--- config.mk ---
export PLATFORM = ihp-sg13g2
export DESIGN_NAME = rec_mult_sequencer
export DESIGN_NICKNAME = d
export VERILOG_FILES = /design/src/rtl/rec_mult_pkg.sv /design/src/rtl/Reh4.sv /design/src/rtl/pp_nibble_sel.sv /design/src/rtl/rec_mult_sequencer.sv
export SDC_FILE = /design/constraint.sdc
export NUM_CORES = 1
export LEC_CHECK = 0
export BUFFER_PORTS_ARGS = -buffer_cell sg13g2_buf_1
export CAP_MARGIN = 40
export CORE_MARGIN = 20
export CORE_UTILIZATION = 55
export CTS_BUF_LIST = sg13g2_buf_16
export DETAILED_ROUTE_END_ITERATION = 10
export PLACE_DENSITY_LB_ADDON = 0.08
export SYNTH_ARGS = -nofsm -noshare
export SYNTH_HDL_FRONTEND = slang
export SYNTH_SLANG_ARGS = --single-unit
--- constraint.sdc ---
create_clock -name clk -period 2.4 [get_ports clk]
set_clock_uncertainty 0.15 [all_clocks]
set_input_delay 0.12 -clock clk [delete_from_list [all_inputs] [get_ports clk]]
set_output_delay 0.12 -clock clk [all_outputs]
set_load 0.03 [all_outputs]
--- src/rtl/rec_mult_pkg.sv ---
// Shared constants, FSM encoding and shift helper for the recursive approximate multiplier.
package rec_mult_pkg;

    localparam int CORE_W = 4;

    typedef enum logic [1:0] {
        IDLE = 2'd0,
        CALC = 2'd1,
        DONE = 2'd2
    } state_e;

    // Weight of partial product k: a nibble i = k%n, b nibble j = k/n.
    function automatic int step_shift(input int k, input int n);
        return CORE_W * ((k % n) + (k / n));
    endfunction

endpackage

--- src/rtl/Reh4.sv ---
// 4x4 approximate multiplier: four 2x2 blocks, each exact except 3*3 which yields 7.
module Reh4 (
    input  logic [3:0] a,
    input  logic [3:0] b,
    output logic [7:0] y
);

    function automatic logic [2:0] mul2(input logic [1:0] x, input logic [1:0] z);
        if (x == 2'd3 && z == 2'd3) return 3'd7;
        return {1'b0, x} * {1'b0, z};
    endfunction

    always_comb begin
        y = 8'(mul2(a[1:0], b[1:0]))
          + (8'(mul2(a[3:2], b[1:0])) << 2)
          + (8'(mul2(a[1:0], b[3:2])) << 2)
          + (8'(mul2(a[3:2], b[3:2])) << 4);
    end

endmodule

--- src/rtl/pp_nibble_sel.sv ---
// Selects the a/b nibbles for a step and forms their partial product.
// REC_MULT_EXACT_MSB_EN: the final (most significant) step uses an exact 4x4 multiply.
module pp_nibble_sel
    import rec_mult_pkg::*;
#(
    parameter int WIDTH  = 8,
    parameter int STEP_W = 2
) (
    input  logic [WIDTH-1:0]    a_i,
    input  logic [WIDTH-1:0]    b_i,
    input  logic [STEP_W-1:0]   step_i,
    output logic [2*CORE_W-1:0] pp_o
);

    localparam int N = WIDTH / CORE_W;

    logic [CORE_W-1:0]   a_nib;
    logic [CORE_W-1:0]   b_nib;
    logic [2*CORE_W-1:0] approx;

    always_comb begin
        a_nib = a_i[CORE_W*(int'(step_i) % N) +: CORE_W];
        b_nib = b_i[CORE_W*(int'(step_i) / N) +: CORE_W];
    end

    Reh4 u_core (
        .a (a_nib),
        .b (b_nib),
        .y (approx)
    );

`ifdef REC_MULT_EXACT_MSB_EN
    always_comb begin
        if (step_i == STEP_W'(N*N-1)) pp_o = {4'b0, a_nib} * {4'b0, b_nib};
        else                          pp_o = approx;
    end
`else
    assign pp_o = approx;
`endif

endmodule

--- src/rtl/rec_mult_sequencer.sv ---
// Multi-cycle WIDTHxWIDTH approximate multiplier: one nibble product per cycle, shift-accumulated.
// Optional REC_MULT_EXACT_MSB_EN makes the top nibble product exact (see pp_nibble_sel).
module rec_mult_sequencer
    import rec_mult_pkg::*;
#(
    parameter int WIDTH = 8
) (
    input  logic               clk,
    input  logic               rst_n,
    input  logic               in_valid,
    output logic               in_ready,
    input  logic [WIDTH-1:0]   a,
    input  logic [WIDTH-1:0]   b,
    output logic               out_valid,
    input  logic               out_ready,
    output logic [2*WIDTH-1:0] product,
    output logic               busy
);

    localparam int N      = WIDTH / CORE_W;
    localparam int NSTEP  = N * N;
    localparam int STEP_W = $clog2(NSTEP);
    localparam logic [STEP_W-1:0] LAST = STEP_W'(NSTEP - 1);

    state_e              state_q;
    logic [STEP_W-1:0]   step_q;
    logic [WIDTH-1:0]    a_q;
    logic [WIDTH-1:0]    b_q;
    logic [2*WIDTH-1:0]  acc_q;
    logic [2*WIDTH-1:0]  acc_d;
    logic                in_ready_q;
    logic                out_valid_q;
    logic                busy_q;
    logic [2*CORE_W-1:0] pp;

    pp_nibble_sel #(
        .WIDTH  (WIDTH),
        .STEP_W (STEP_W)
    ) u_sel (
        .a_i    (a_q),
        .b_i    (b_q),
        .step_i (step_q),
        .pp_o   (pp)
    );

    // Core output <= 225, so the full sum always fits in 2*WIDTH bits.
    assign acc_d = acc_q + ((2*WIDTH)'(pp) << step_shift(int'(step_q), N));

    always_ff @(posedge clk or negedge rst_n) begin
        if (!rst_n) begin
            state_q     <= IDLE;
            step_q      <= '0;
            a_q         <= '0;
            b_q         <= '0;
            acc_q       <= '0;
            in_ready_q  <= 1'b0;
            out_valid_q <= 1'b0;
            busy_q      <= 1'b0;
        end else begin
            case (state_q)
                IDLE: begin
                    if (in_valid && in_ready_q) begin
                        a_q        <= a;
                        b_q        <= b;
                        acc_q      <= '0;
                        step_q     <= '0;
                        in_ready_q <= 1'b0;
                        busy_q     <= 1'b1;
                        state_q    <= CALC;
                    end else begin
                        in_ready_q <= 1'b1;
                    end
                end
                CALC: begin
                    acc_q  <= acc_d;
                    step_q <= step_q + STEP_W'(1);
                    if (step_q == LAST) begin
                        step_q      <= '0;
                        out_valid_q <= 1'b1;
                        state_q     <= DONE;
                    end
                end
                DONE: begin
                    if (out_ready) begin
                        out_valid_q <= 1'b0;
                        busy_q      <= 1'b0;
                        in_ready_q  <= 1'b1;
                        state_q     <= IDLE;
                    end
                end
                default: begin
                    state_q     <= IDLE;
                    in_ready_q  <= 1'b0;
                    out_valid_q <= 1'b0;
                    busy_q      <= 1'b0;
                end
            endcase
        end
    end

    assign in_ready  = in_ready_q;
    assign out_valid = out_valid_q;
    assign busy      = busy_q;
    assign product   = acc_q;

endmodule
### Word level (Yosys, flattened, before mapping)

Cells that the tools add are included.

| operators by class | value |
|---|---|
| $add $sub $neg | 6 |
| $mul | 4 |
| equal/unequal tests | 10 |
| shift operators | 3 |
| multiplexer cells | 29 |
| bitwise operators | 2 |
| reduce and logical (&&, ||, !) cells | 13 |

Operator list:

| cell | number |
|---|---|
| $pmux W16 S2 | 1 |
| $mux W3 | 8 |
| $add A16 B16 Y16 | 1 |
| $mux W16 | 1 |
| $shiftx A8 B4 Y4 | 2 |
| $shl A8 B4 Y16 | 1 |
| $eq A2 B2 Y1 const B | 6 |
| $mul A2 B2 Y3 | 4 |
| $mux W2 | 5 |
| $mux W1 | 9 |
| $pmux W1 S3 | 3 |
| $reduce_and A3 Y1 | 3 |
| $add A7 B7 Y8 | 1 |
| $add A6 B5 Y7 | 1 |
| $add A3 B5 Y6 | 1 |
| $ne A2 B2 Y1 const B | 3 |
| $pmux W2 S3 | 1 |
| $reduce_and A2 Y1 | 3 |
| $logic_and A1 B1 Y1 | 5 |
| $pmux W2 S2 | 1 |
| $add A1 B1 Y2 | 1 |
| $add A2 B1 Y2 const B | 1 |
| $eq A2 B1 Y1 const B | 1 |
| $logic_not A2 Y1 | 1 |
| other kinds (2) | 3 |

| storage, ports and cells | value |
|---|---|
| register bits | 39 |
| bits of input ports | 20 |
| output and inout port bits | 19 |
| word-level logic and storage cells | 75 |

### Depth between registers and ports, before layout

Gate-level depths: netlist of run 1.

| logic depth | value |
|---|---|
| depth after elaboration | 11 |
| depth in mapped cells | 20 |
| depth with buffers taken out | 15 |

### Cells and area by module

A second synthesis of run 1 with hierarchy kept.

| unflattened totals | value |
|---|---|
| cells, all modules | 401 |
| area, all modules | 5937.7 sq um |

By module, submodules not included:

| module | instances | cells each | area each (sq um) | seq. area each (sq um) |
|---|---|---|---|---|
| rec_mult_sequencer | 1 | 343 | 5259.3 | 1910.6 |
| Reh4 | 1 | 50 | 533.2 | 0.0 |
| pp_nibble_sel | 1 | 8 | 145.2 | 0.0 |

### Least setup slack after synthesis of run 1

OpenSTA, ideal clock, no wires.

| timing | value |
|---|---|
| path kind | register -> register |
| start point | register step_q[1] |
| end point | register acc_q[15], in the netlist product[15] |
| library setup time | 129 ps |
| arrival time | 2401 ps |
| required time | 2121 ps |
| slack | -280 ps |
| cell stages (with the launch flop) | 20 |
| path buffers | 4 |
| clock period less this slack | 2680 ps |
| path through | dfrbpq_1 -> buf_4 -> mux2_2 -> and4_1 -> nor3_1 -> a21o_1 -> buf_4 -> xnor2_1 -> a21oi_1 -> a22oi_1 -> buf_2 -> a21o_2 -> nand2_1 -> a221oi_1 -> a21o_1 -> buf_4 -> a21o_1 -> nand3_1 -> a21o_1 -> a22oi_1 |

| on the way | value |
|---|---|
| cells in the longest elaborated chain, start to end | 11 |
| elaborated cells on any way between the ends | 26 |
| classes of those cells | add/sub (5); mul (4); eq/ne (2); shift (2); mux (9); reduce/logical (4) |

Ends and longest elaborated chain:

| what | RTL line | text |
|---|---|---|
| start, declared | rec_mult_sequencer.sv:26 | `logic [STEP_W-1:0] step_q;` |
| start signal, assigned | rec_mult_sequencer.sv:76 | `step_q <= step_q + STEP_W'(1);` |
| parallel branches: the longest is 8 deep, another holds $add A7 B7 Y8 | -- |  |
| $shl A8 B4 Y16 (*) | rec_mult_sequencer.sv:47 | `assign acc_d = acc_q + ((2*WIDTH)'(pp) << step_shift(int'(step_q), N));` |
| $add A16 B16 Y16 (*) | rec_mult_sequencer.sv:47 |  |
| $pmux W16 S2 (*) | rec_mult_sequencer.sv:60 | `case (state_q)` |
| end signal, assigned | rec_mult_sequencer.sv:55 | `acc_q <= '0;` |
| end signal, assigned | rec_mult_sequencer.sv:65 | `acc_q <= '0;` |
| end signal, assigned | rec_mult_sequencer.sv:75 | `acc_q <= acc_d;` |
| end, declared | rec_mult_sequencer.sv:29 | `logic [2*WIDTH-1:0] acc_q;` |

Every way passes the cells marked *.
A chain may end at the register's enable or synchronous reset.

### Worst setup path in the final report of run 1

| timing | value |
|---|---|
| start point | register step_q[0] |
| end point | register acc_q[11], in the netlist product[11] |

| on the way | value |
|---|---|
| cells in the longest elaborated chain, start to end | 11 |
| elaborated cells on any way between the ends | 26 |
| classes of those cells | add/sub (5); mul (4); eq/ne (2); shift (2); mux (9); reduce/logical (4) |

Ends and longest elaborated chain:

| what | RTL line |
|---|---|
| parallel branches: the longest is 8 deep, another holds $add A7 B7 Y8 | -- |
| $shl A8 B4 Y16 (*) | rec_mult_sequencer.sv:47 |
| $add A16 B16 Y16 (*) | rec_mult_sequencer.sv:47 |
| $pmux W16 S2 (*) | rec_mult_sequencer.sv:60 |

Marked as above.

==> key figures, run 1 <==
Floorplanning
  – Starting density of the core: 0.5812
  – Die area: 20,600 sq um
  – FP Rows: 26
  – Total number of tap cells: 0
  – Die height: 143.5 um
  – Die X-Extent: 143.5 um
  – Core box area: 10,140 sq um
  – Io pins: 39

Global route
  – Global-route wire length before repair: 22.62 mm
  – Overflow after GRT: 0
  – Vias in the first global route: 3,662
  – Tot GR Track Use: 0.09771
  – Initial antenna violation count: 0
  – Largest net degree at the start of global routing: 9

Worst setup path
  – CP peak stage delay: 0.24 ns
  – CP Buf/Inv Count: 4
  – Critical Path AT: 2.79 ns
  – Reg2reg end: product[11]
  – Worst Setup SP: step_q[0]
  – Worst Reg-to-Reg Cells: 19
  – Cell mode on critical path: o21ai_1
  – Crit. End Element: register
  – Worst r2r src: step_q[0]
  – Crit-path slowest cell: mux2_2
  – Crit Path Class: reg2reg
  – Startpoint Class: register
  – CP delay by family, top: compound AO/OA/AOI/OAI gates
  – CP required: 2.29 ns
  – Worst-path fanout max: 6
  – R2R Setup Slk: -0.49 ns
  – CP cell instances: mux2_2 -> buf_8 -> a22oi_1 -> o21ai_1 -> or2_1 -> nor3_2 -> buf_2 -> mux2_1 -> nand3_1 -> a21oi_2 -> o21ai_1 -> buf_1 -> buf_2 -> o21ai_1 -> a21oi_2 -> a221oi_1 -> xnor2_1 -> and3_1 -> a21o_1

Timing
  – RSZ-0062 raised after global routing: yes
  – Fin. Hold Viols: 0
  – Hold WS: 0.01337 ns
  – Worst-margin pin slew: 0.6315 ns
  – Endpoints failing setup: 10
  – Post-route setup slack: -0.4944 ns
  – Max-fanout violation count: 0
  – Max Freq: 345.5 MHz
  – Final setup TNS: -3.379 ns
  – Minimum clock period: 2.894 ns
  – Final slew viol count: 0
  – Max-Slew Margin vs Limit: 0.7481
  – Crit share post-route: 1.206

Clock tree
  – Clock sink count: 39
  – Clock-pin slew on the worst setup and hold paths: 0.02 ns
  – CTS Buffer Depth: 2
  – CTS tree: done
  – Clock latency on the worst-skew pair: 0.16 ns
  – Total CTS buffers: 9
  – Clock root buffer: buf_16
  – CTS H-Tree Depth: 3

Final layout
  – Area growth syn-to-layout: 32.16%
  – Number of diodes: 0
  – Layout Utilization: 0.7682
  – Layout net count: 634
  – Share of cells above drive strength 1: 0.1099

Worst hold path
  – Hold Path Cell Cnt: 2
  – Hold Path End: b_q[4]
  – Worst hold start: b[4]
  – Hold Path Class: in2reg

Yosys
  – Warning count from the yosys run: 1
  – Synth cell types: 35
  – Sequential fraction of the synthesis area: 0.3241
  – Register bit count reported by yosys: 39
  – Synth Area per Inst: 13.77 sq um
  – Complex-gate fraction of the synthesized area: 0.1941
  – Post-synth net total: 448
  – Syn Std Cell Area: 5895 sq um
  – Mux contribution to synthesized area: 0.08373
  – Simple-Gate Fraction of Synth Area: 0.2620
  – Synth Instances: 428
  – Main combinational cell family by area after synthesis: simple AND/OR/NAND/NOR gates
  – Xor/xnor cell area share of the yosys netlist: 0.04925

Placement
  – Routability cong.: 0.4905
  – Post-detail-place hpwl: 10.14 mm
  – PortBufs: 38

Run
  – Max_cap viols: 0

Route
  – Metal4 wire length: 684 um
  – DRT Wirelength: 14.34 mm
  – DRT iter0 DRCs: 282
  – Initial DRT Pass Iterations: 4
  – Via count: 3,789
  – Metal2 WL: 7.582 mm
  – DRC errors left: 0
  – Metal3 routed WL: 6.039 mm
  – Antenna Nets Post-Route: 0
  – Routed WL per cell: 23.17 um
  – Vias per cell: 6.121

Outcome
  – Violated checks: setup timing
  – Status: finished with violations
==> cell usage in the layout, fill, tap and decap left out, types with 9 or more instances in the layout <==
cell | synthesis | layout
buf_16 | 0 | 9
or2_1 | 12 | 11
dlygate4sd3_1 | 0 | 14
buf_1 | 14 | 172
a21o_1 | 12 | 10
mux2_1 | 25 | 20
inv_1 | 25 | 32
and2_1 | 9 | 9
dfrbpq_1 | 39 | 37
a22oi_1 | 15 | 15
xnor2_1 | 13 | 13
nand2b_1 | 10 | 10
nand4_1 | 9 | 9
nand3_1 | 18 | 18
buf_2 | 5 | 18
nand2_1 | 40 | 36
o21ai_1 | 45 | 45
nor2_1 | 33 | 30
nor3_1 | 13 | 9
a21oi_1 | 32 | 26
==> synthesized netlist by cell type <==
master,count,area [sq um]
nor3_2,1,16.33
or3_1,1,12.70
nand3b_1,4,50.80
nor2b_1,4,36.29
a21o_1,12,152.4
xnor2_1,13,188.7
nor4_1,5,54.43
nand4_1,9,97.98
a221oi_1,7,101.6
a21oi_2,1,14.52
buf_8,6,141.5
or4_1,3,43.55
o21ai_1,45,408.2
a21oi_1,32,290.3
nand3_1,18,163.3
buf_1,14,101.6
dfrbpq_1,39,1911
mux2_1,25,453.6
a22oi_1,15,162.7
and4_1,4,58.06
or2_1,12,108.9
and3_1,3,38.10
nor2_2,2,21.77
and2_1,9,81.65
buf_4,6,87.09
nand2_1,40,290.3
nor2_1,33,239.5
inv_1,25,136.1
nor3_1,13,117.9
buf_2,5,45.36
nand2b_1,10,90.72
mux2_2,2,39.92
nand2_2,2,21.77
a21o_2,1,14.52
xor2_1,7,101.6
==> final cells by class <==
class | count | area (sq um)
Multi-Input combinational cell | 333 | 3607
Timing Repair Buffer | 206 | 1687
Clock inverter | 7 | 38.10
Clock buffer | 9 | 408.2
Sequential cell | 39 | 1914
Inverter | 25 | 136.1
Fill cell | 467 | 2351
==> worst reg2reg max path, stage by stage, from the launching register on <==
cell and delay (ns):
dfrbpq_2 0.22, mux2_2 0.24, buf_8 0.10, a22oi_1 0.13, o21ai_1 0.17, or2_1 0.19, nor3_2 0.12, buf_2 0.11
mux2_1 0.12, nand3_1 0.10, a21oi_2 0.09, o21ai_1 0.10, buf_1 0.09, buf_2 0.08, o21ai_1 0.15, a21oi_2 0.10
a221oi_1 0.19, xnor2_1 0.14, and3_1 0.13, a21o_1 0.07
==> registers in the layout (all words and copies together) (netlist names) <==
signal / flops
a_q: 8
out_valid: 1
in_ready: 1
busy: 1
step_q: 2
product: 16
state_q: 2
b_q: 8
==> timing repair <==
action,in CTS,in global routing
endpoints found under the hold margin,14,0
setup buffers,18,12
hold buffers,14,0
setup endpoints to repair,10,11
resized for setup,24,12
pin swaps,28,32
==> through the flow <==
step | worst slack, ns | instance area (sq um) | std cells
after floorplan | -0.2215 | 5935 | 428
after global routing | -0.6536 | 7791 | 619
after CTS | -0.3190 | 7688 | 610
final | -0.4944 | 7791 | 619
after detailed placement | -0.3660 | 6779 | 565
after global placement | -0.3041 | 6779 | 565
==> layer usage <==
layer / part of all wire / vias up / GRT usage
Metal4: 0.048 / 4 / 0.001379
Metal2: 0.53 / 1762 / 0.2556
Metal1: - / 1904 / -
Metal5: 0.0025 / - / 0
Metal3: 0.42 / 119 / 0.1469
==> how the worst max path moves through the flow <==
stage	endpoint	slack, ns	cells past startpoint
floorplan	product[14]	-0.22	19
global placement	product[15]	-0.30	16
detailed placement	product[15]	-0.37	16
CTS	product[15]	-0.32	16
global route	product[15]	-0.65	17
finish	product[11]	-0.49	19
==> kinds of logic (layout without fill, tap and decap cells) <==
logic type | count (synthesis) | after routing
flops | 39 | 39
mux | 27 | 27
buf+inv | 56 | 247
xor+xnor | 20 | 20
simple gates | 173 | 173
compound gates | 113 | 113
Power of run 1 is not shown: default switching activity piles up to over one toggle a cycle in this logic, so the estimate is an artifact.
==> inputs of run 2 (changes only) <==
--- a/config.mk
+++ b/config.mk
@@ -9,7 +9,6 @@
 export CAP_MARGIN = 40
 export CORE_MARGIN = 20
 export CORE_UTILIZATION = 55
-export CTS_BUF_LIST = sg13g2_buf_16
 export DETAILED_ROUTE_END_ITERATION = 10
 export PLACE_DENSITY_LB_ADDON = 0.08
 export SYNTH_ARGS = -nofsm -noshare
==> run 2 against run 1 <==
The flow still finishes with violations (setup timing). Fmax up 3.8%. Worst setup slack improved by 0.11 ns. Routed wire length decreased by 4.1%. Register-to-register slack improved by 0.11 ns. Critical path depth unchanged. Hold slack improved by 0.021 ns. First-iteration DRC count decreased by 26%. Final area decreased by 2.3%. Utilization down 1.7 points. Non-clock buffer count is 8 higher. Critical path type unchanged. Largest cell class unchanged.
==> key figures, run 2 (synthesis results as in run 1) <==
Placement
  – Post-place setup slack: -0.3660 ns
  – Post-detail-place hpwl: 10.14 mm
  – PortBufs: 38
  – Routability cong.: 0.4905

Floorplanning
  – Die X-Extent: 143.5 um
  – Starting density of the core: 0.5812
  – Total number of tap cells: 0
  – Core box area: 10,140 sq um
  – Die height: 143.5 um
  – Die area: 20,600 sq um
  – Io pins: 39
  – FP Rows: 26

Route
  – Initial DRT Pass Iterations: 4
  – DRT iter0 DRCs: 208
  – Vias per cell: 5.911
  – DRT Wirelength: 13.75 mm
  – Antenna Nets Post-Route: 0
  – DRC errors left: 0
  – Routed WL per cell: 21.93 um
  – Via count: 3,706

Final layout
  – Share of cells above drive strength 1: 0.1196
  – Layout Utilization: 0.7508
  – Commonest non-fill, non-tap cells in the layout: buf_1 (178), o21ai_1 (45), dfrbpq_1 (37), nand2_1 (35), nor2_1 (29)
  – Number of flip-flops under the largest register name: 16
  – Number of diodes: 0
  – Commonest non-fill, non-tap cell in the layout: buf_1
  – Area growth syn-to-layout: 29.18%
  – Layout net count: 642

Timing
  – RSZ-0062 raised after global routing: yes
  – Post-route setup slack: -0.3888 ns
  – Max-Slew Margin vs Limit: 0.7539
  – Worst-margin pin slew: 0.6172 ns
  – Crit share post-route: 1.162
  – Minimum clock period: 2.789 ns
  – Final slew viol count: 0
  – Endpoints failing setup: 10
  – Max-fanout violation count: 0
  – Max Freq: 358.6 MHz
  – Fin. Hold Viols: 0

Global route
  – Overflow after GRT: 0
  – Initial antenna violation count: 0
  – Vias in the first global route: 3,729
  – Largest net degree at the start of global routing: 9
  – Global-route wire length before repair: 22.34 mm
  – Tot GR Track Use: 0.09536

Clock tree
  – CTS H-Tree Depth: 3
  – CTS Buffer Depth: 2
  – Clock sink count: 39
  – Clock-pin slew on the worst setup and hold paths: 0.05 ns
  – Clock root buffer: buf_4
  – Clock latency on the worst-skew pair: 0.23 ns
  – CTS tree: done
  – Total CTS buffers: 9

Worst setup path
  – CP delay by family, top: simple AND/OR/NAND/NOR gates
  – Startpoint Class: register
  – CP cell instances: mux2_1 -> buf_2 -> nand2_1 -> xor2_1 -> buf_1 -> buf_1 -> nor3_1 -> o21ai_1 -> buf_1 -> a21oi_2 -> nor3_1 -> nor4_2 -> a221oi_1 -> a21o_2 -> or2_1 -> nand3_1 -> buf_1 -> nand4_1 -> a22oi_1
  – Critical Path AT: 2.74 ns
  – Worst Setup SP: step_q[0]
  – Cell mode on critical path: buf_1
  – Crit-path slowest cell: dfrbpq_2
  – Worst-path fanout max: 6
  – CP Buf/Inv Count: 5
  – CP peak stage delay: 0.22 ns
  – Crit. End Element: register
  – CP required: 2.35 ns
  – Crit Path Class: reg2reg
  – Worst r2r src: step_q[0]

Worst hold path
  – Hold Path Class: in2reg
  – Worst hold start: in_valid

Run
  – Max_cap viols: 0

Outcome
  – Violated checks: setup timing
  – Status: finished with violations
run 2: cell type report:
class | count | area (sq um)
multi-input combinational | 333 | 3612
fill | 508 | 2527
sequential | 39 | 1914
timing repair buffer | 214 | 1773
clock buffer | 15 | 174.2
inverter | 25 | 136.1
clock inverter | 1 | 5.443
run 2: metrics by stage:
step                hold slack (ns)  cells  instance area (sq um)  setup TNS [ns]
floorplan                   0.06701    428                   5935         -0.6660
global placement             0.1385    565                   6779          -1.643
detailed placement           0.1510    565                   6779          -2.110
CTS                         0.01660    625                   7526          -2.026
global route                0.02573    627                   7615          -4.360
finish                      0.03446    627                   7615          -2.451
run 2: worst register-to-register path, stage delays in order, from the launching register on:
cell and delay [ns]:
dfrbpq_2 0.22, mux2_1 0.22, buf_2 0.12, nand2_1 0.10, xor2_1 0.15, buf_1 0.10, buf_1 0.06, nor3_1 0.16
o21ai_1 0.13, buf_1 0.10, a21oi_2 0.08, nor3_1 0.06, nor4_2 0.19, a221oi_1 0.13, a21o_2 0.18, or2_1 0.14
nand3_1 0.08, buf_1 0.09, nand4_1 0.10, a22oi_1 0.09
run 2: repair_timing:
action | CTS | global route
setup endpoints to repair | 10 | 12
pin swaps | 25 | 50
hold buffers | 17 | 0
setup buffers | 28 | 11
gates resized for setup | 19 | 21
hold endpoints to repair | 19 | 0
run 2: worst paths after layout:
kind | end | slack (ns) | cells past startpoint
worst max-delay path | product[15] | -0.39 | 19
max in group asynchronous | b_q[1] | 1.53 | 3
min in group asynchronous | product[13] | 0.04 | 1
worst min-delay path | busy | 0.03 | 5
worst min register to register | busy | 0.17 | 2
worst max register to register | product[15] | -0.39 | 19
run 2: metal layers:
metal	vias up	track usage	wire length [um]
Metal3	113	0.1492	5878
Metal2	1666	0.2386	7172
Metal5	-	0	31
Metal1	1923	-	-
Metal4	4	0.004598	668
Power of run 2 is left out for the same reason.
==> inputs of run 3 (changes only) <==
--- a/config.mk
+++ b/config.mk
@@ -5,10 +5,11 @@
 export SDC_FILE = /design/constraint.sdc
 export NUM_CORES = 1
 export LEC_CHECK = 0
+export ABC_AREA = 1
 export BUFFER_PORTS_ARGS = -buffer_cell sg13g2_buf_1
 export CAP_MARGIN = 40
 export CORE_MARGIN = 20
-export CORE_UTILIZATION = 55
+export CORE_UTILIZATION = 53
 export DETAILED_ROUTE_END_ITERATION = 10
 export PLACE_DENSITY_LB_ADDON = 0.08
 export SYNTH_ARGS = -nofsm -noshare
==> run 3 against run 2 <==
The run still ends with setup timing unresolved. Register-to-register slack worse by 0.04 ns. Hold slack better by 0.0064 ns. Final area is 2.3% lower. Sequential share of layout area is 0.59 points higher. Utilization is 11 points higher. Global-route usage is 0.28 points higher. Synthesized cell count is 8.9% lower. Via count is 5.6% higher. Critical path depth is 8 higher.
==> key figures, run 3 <==
Yosys
  – Yosys top cell area share: 0.3912
  – Simple-Gate Fraction of Synth Area: 0.3618
  – Synth cell types: 27
  – Synth Flop Type: dfrbpq_1
  – Synth area leaders: dfrbpq_1 (39%), nand2_1 (14%), inv_1 (5.6%)
  – Commonest cells in the netlist: nand2_1 (97), inv_1 (50), dfrbpq_1 (39)
  – Main combinational cell family by area after synthesis: simple AND/OR/NAND/NOR gates
  – Warning count from the yosys run: 1
  – Yosys top cell by area: dfrbpq_1
  – Register bit count reported by yosys: 39
  – Synth Area per Inst: 12.52 sq um
  – Count leader, synth: nand2_1
  – Synth Instances: 390
  – Syn Std Cell Area: 4884 sq um
  – Post-synth net total: 410
  – Sequential fraction of the synthesis area: 0.3912
  – Xor/xnor cell area share of the yosys netlist: 0.01783
  – Mux contribution to synthesized area: 0.02600
  – Complex-gate fraction of the synthesized area: 0.1233

Route
  – Vias per cell: 5.757
  – DRC errors left: 0
  – Antenna Nets Post-Route: 0
  – Routed WL per cell: 22.40 um
  – Metal4 wire length: 2.196 mm
  – Metal3 routed WL: 5.704 mm
  – Initial DRT Pass Iterations: 4
  – Metal2 WL: 7.318 mm
  – DRT Wirelength: 15.23 mm
  – DRT iter0 DRCs: 362
  – Via count: 3,915

Floorplanning
  – Io pins: 39
  – Die X-Extent: 136 um
  – Die area: 18,500 sq um
  – Die height: 136 um
  – Starting density of the core: 0.5637
  – Total number of tap cells: 0
  – Core box area: 8666 sq um
  – FP Rows: 24

Worst setup path
  – Crit. End Element: register
  – CP peak stage delay: 0.22 ns
  – Critical Path AT: 2.80 ns
  – Worst Reg-to-Reg Cells: 27
  – CP delay by family, top: simple AND/OR/NAND/NOR gates
  – Crit-path slowest cell: dfrbpq_2
  – Startpoint Class: register
  – Crit Path Class: reg2reg
  – Worst Setup SP: step_q[0]
  – Worst r2r src: step_q[0]
  – Worst-path fanout max: 5
  – Cell mode on critical path: nand2_2
  – Reg2reg end: product[14]
  – Stages on worst setup path: 27
  – CP Buf/Inv Count: 3
  – R2R Setup Slk: -0.43 ns
  – CP required: 2.37 ns

Timing
  – Final slew viol count: 0
  – Max Freq: 353.2 MHz
  – Minimum clock period: 2.832 ns
  – RSZ-0062 raised after global routing: yes
  – Max-Slew Margin vs Limit: 0.8876
  – Max-fanout violation count: 0
  – Crit share post-route: 1.180
  – Worst-margin pin slew: 0.2819 ns
  – Fin. Hold Viols: 0
  – Post-route setup slack: -0.4316 ns
  – Endpoints failing setup: 12
  – Hold WS: 0.04089 ns

Outcome
  – Status: finished with violations
  – Violated checks: setup timing

Global route
  – Initial antenna violation count: 0
  – Overflow after GRT: 0
  – Global-route wire length before repair: 20.43 mm
  – Tot GR Track Use: 0.09812
  – Vias in the first global route: 3,348
  – Largest net degree at the start of global routing: 9

Placement
  – Post-place setup slack: -0.2870 ns
  – Post-detail-place hpwl: 7.803 mm
  – Dpl cell area: 5766 sq um
  – Routability cong.: 0.4897
  – PortBufs: 38

Final layout
  – Commonest non-fill, non-tap cells in the layout: buf_1 (253), nand2_1 (66), nand2_2 (50), inv_1 (49), dfrbpq_1 (37)
  – Share of cells above drive strength 1: 0.1632
  – Final instance area: 7439 sq um
  – Area growth syn-to-layout: 52.30%
  – Layout net count: 695
  – Commonest non-fill, non-tap cell in the layout: buf_1
  – Number of flip-flops under the largest register name: 16
  – Number of diodes: 0
  – Layout Utilization: 0.8585

Run
  – Max_cap viols: 0

Clock tree
  – Total CTS buffers: 9
  – Clock-pin slew on the worst setup and hold paths: 0.05 ns
  – Clock latency on the worst-skew pair: 0.24 ns
  – CTS tree: done
  – CTS H-Tree Depth: 3
  – Clock sink count: 39
  – CTS Buffer Depth: 2
  – Clock root buffer: buf_4

Worst hold path
  – Hold Path Class: in2async
==> run 3: cell count changes in the layout (fill, tap and decap cells not counted), moves of 14 or more <==
cell / before / now
buf_1: 178 / 253
nand2_2: 7 / 50
inv_1: 26 / 49
o21ai_1: 45 / 30
mux2_1: 21 / 7
nand2_1: 35 / 66
==> run 3: how the worst max path moves through the flow <==
stage | to | slack, ns
floorplan | product[14] | -0.03
global placement | product[14] | -0.22
detailed placement | product[14] | -0.29
CTS | product[14] | -0.09
global route | product[14] | -0.65
finish | product[14] | -0.43
==> run 3: area by class of cell <==
cell class	instances	area, sq um
flip-flops and latches	39	1914
clock inverters	1	5.443
multi-input cells	290	2783
clock buffers	15	174.2
inverters	54	308.4
fillers	289	1227
repair buffers	281	2253
==> run 3: kinds of logic after synthesis <==
family,count (synthesis)
AOI/OAI and AO/OA,64
xor gates and xnor gates,6
buffers and inverters,61
DFF,39
muxes,7
and+or+nand+nor,213
==> run 3: per-stage QoR <==
step	TNS, ns	cells
6_report	-3.649	680
2_1_floorplan	-0.04884	390
5_1_grt	-6.199	680
3_3_place_gp	-0.8642	514
4_1_cts	-0.5685	647
3_5_place_dp	-1.082	514
==> run 3: what timing repair did <==
action / CTS / global route
pin swaps: 21 / 39
resized for setup: 31 / 34
hold endpoints to repair: 16 / 2
hold buffers: 16 / 1
setup buffers: 103 / 64
endpoints found under the setup margin: 6 / 15
==> run 3: metal layers <==
metal,global-route usage,share of wire
Metal3,0.1353,0.37
Metal5,0,0.00079
Metal4,0.006718,0.14
Metal2,0.2677,0.48
Power of run 3 is left out for the same reason.
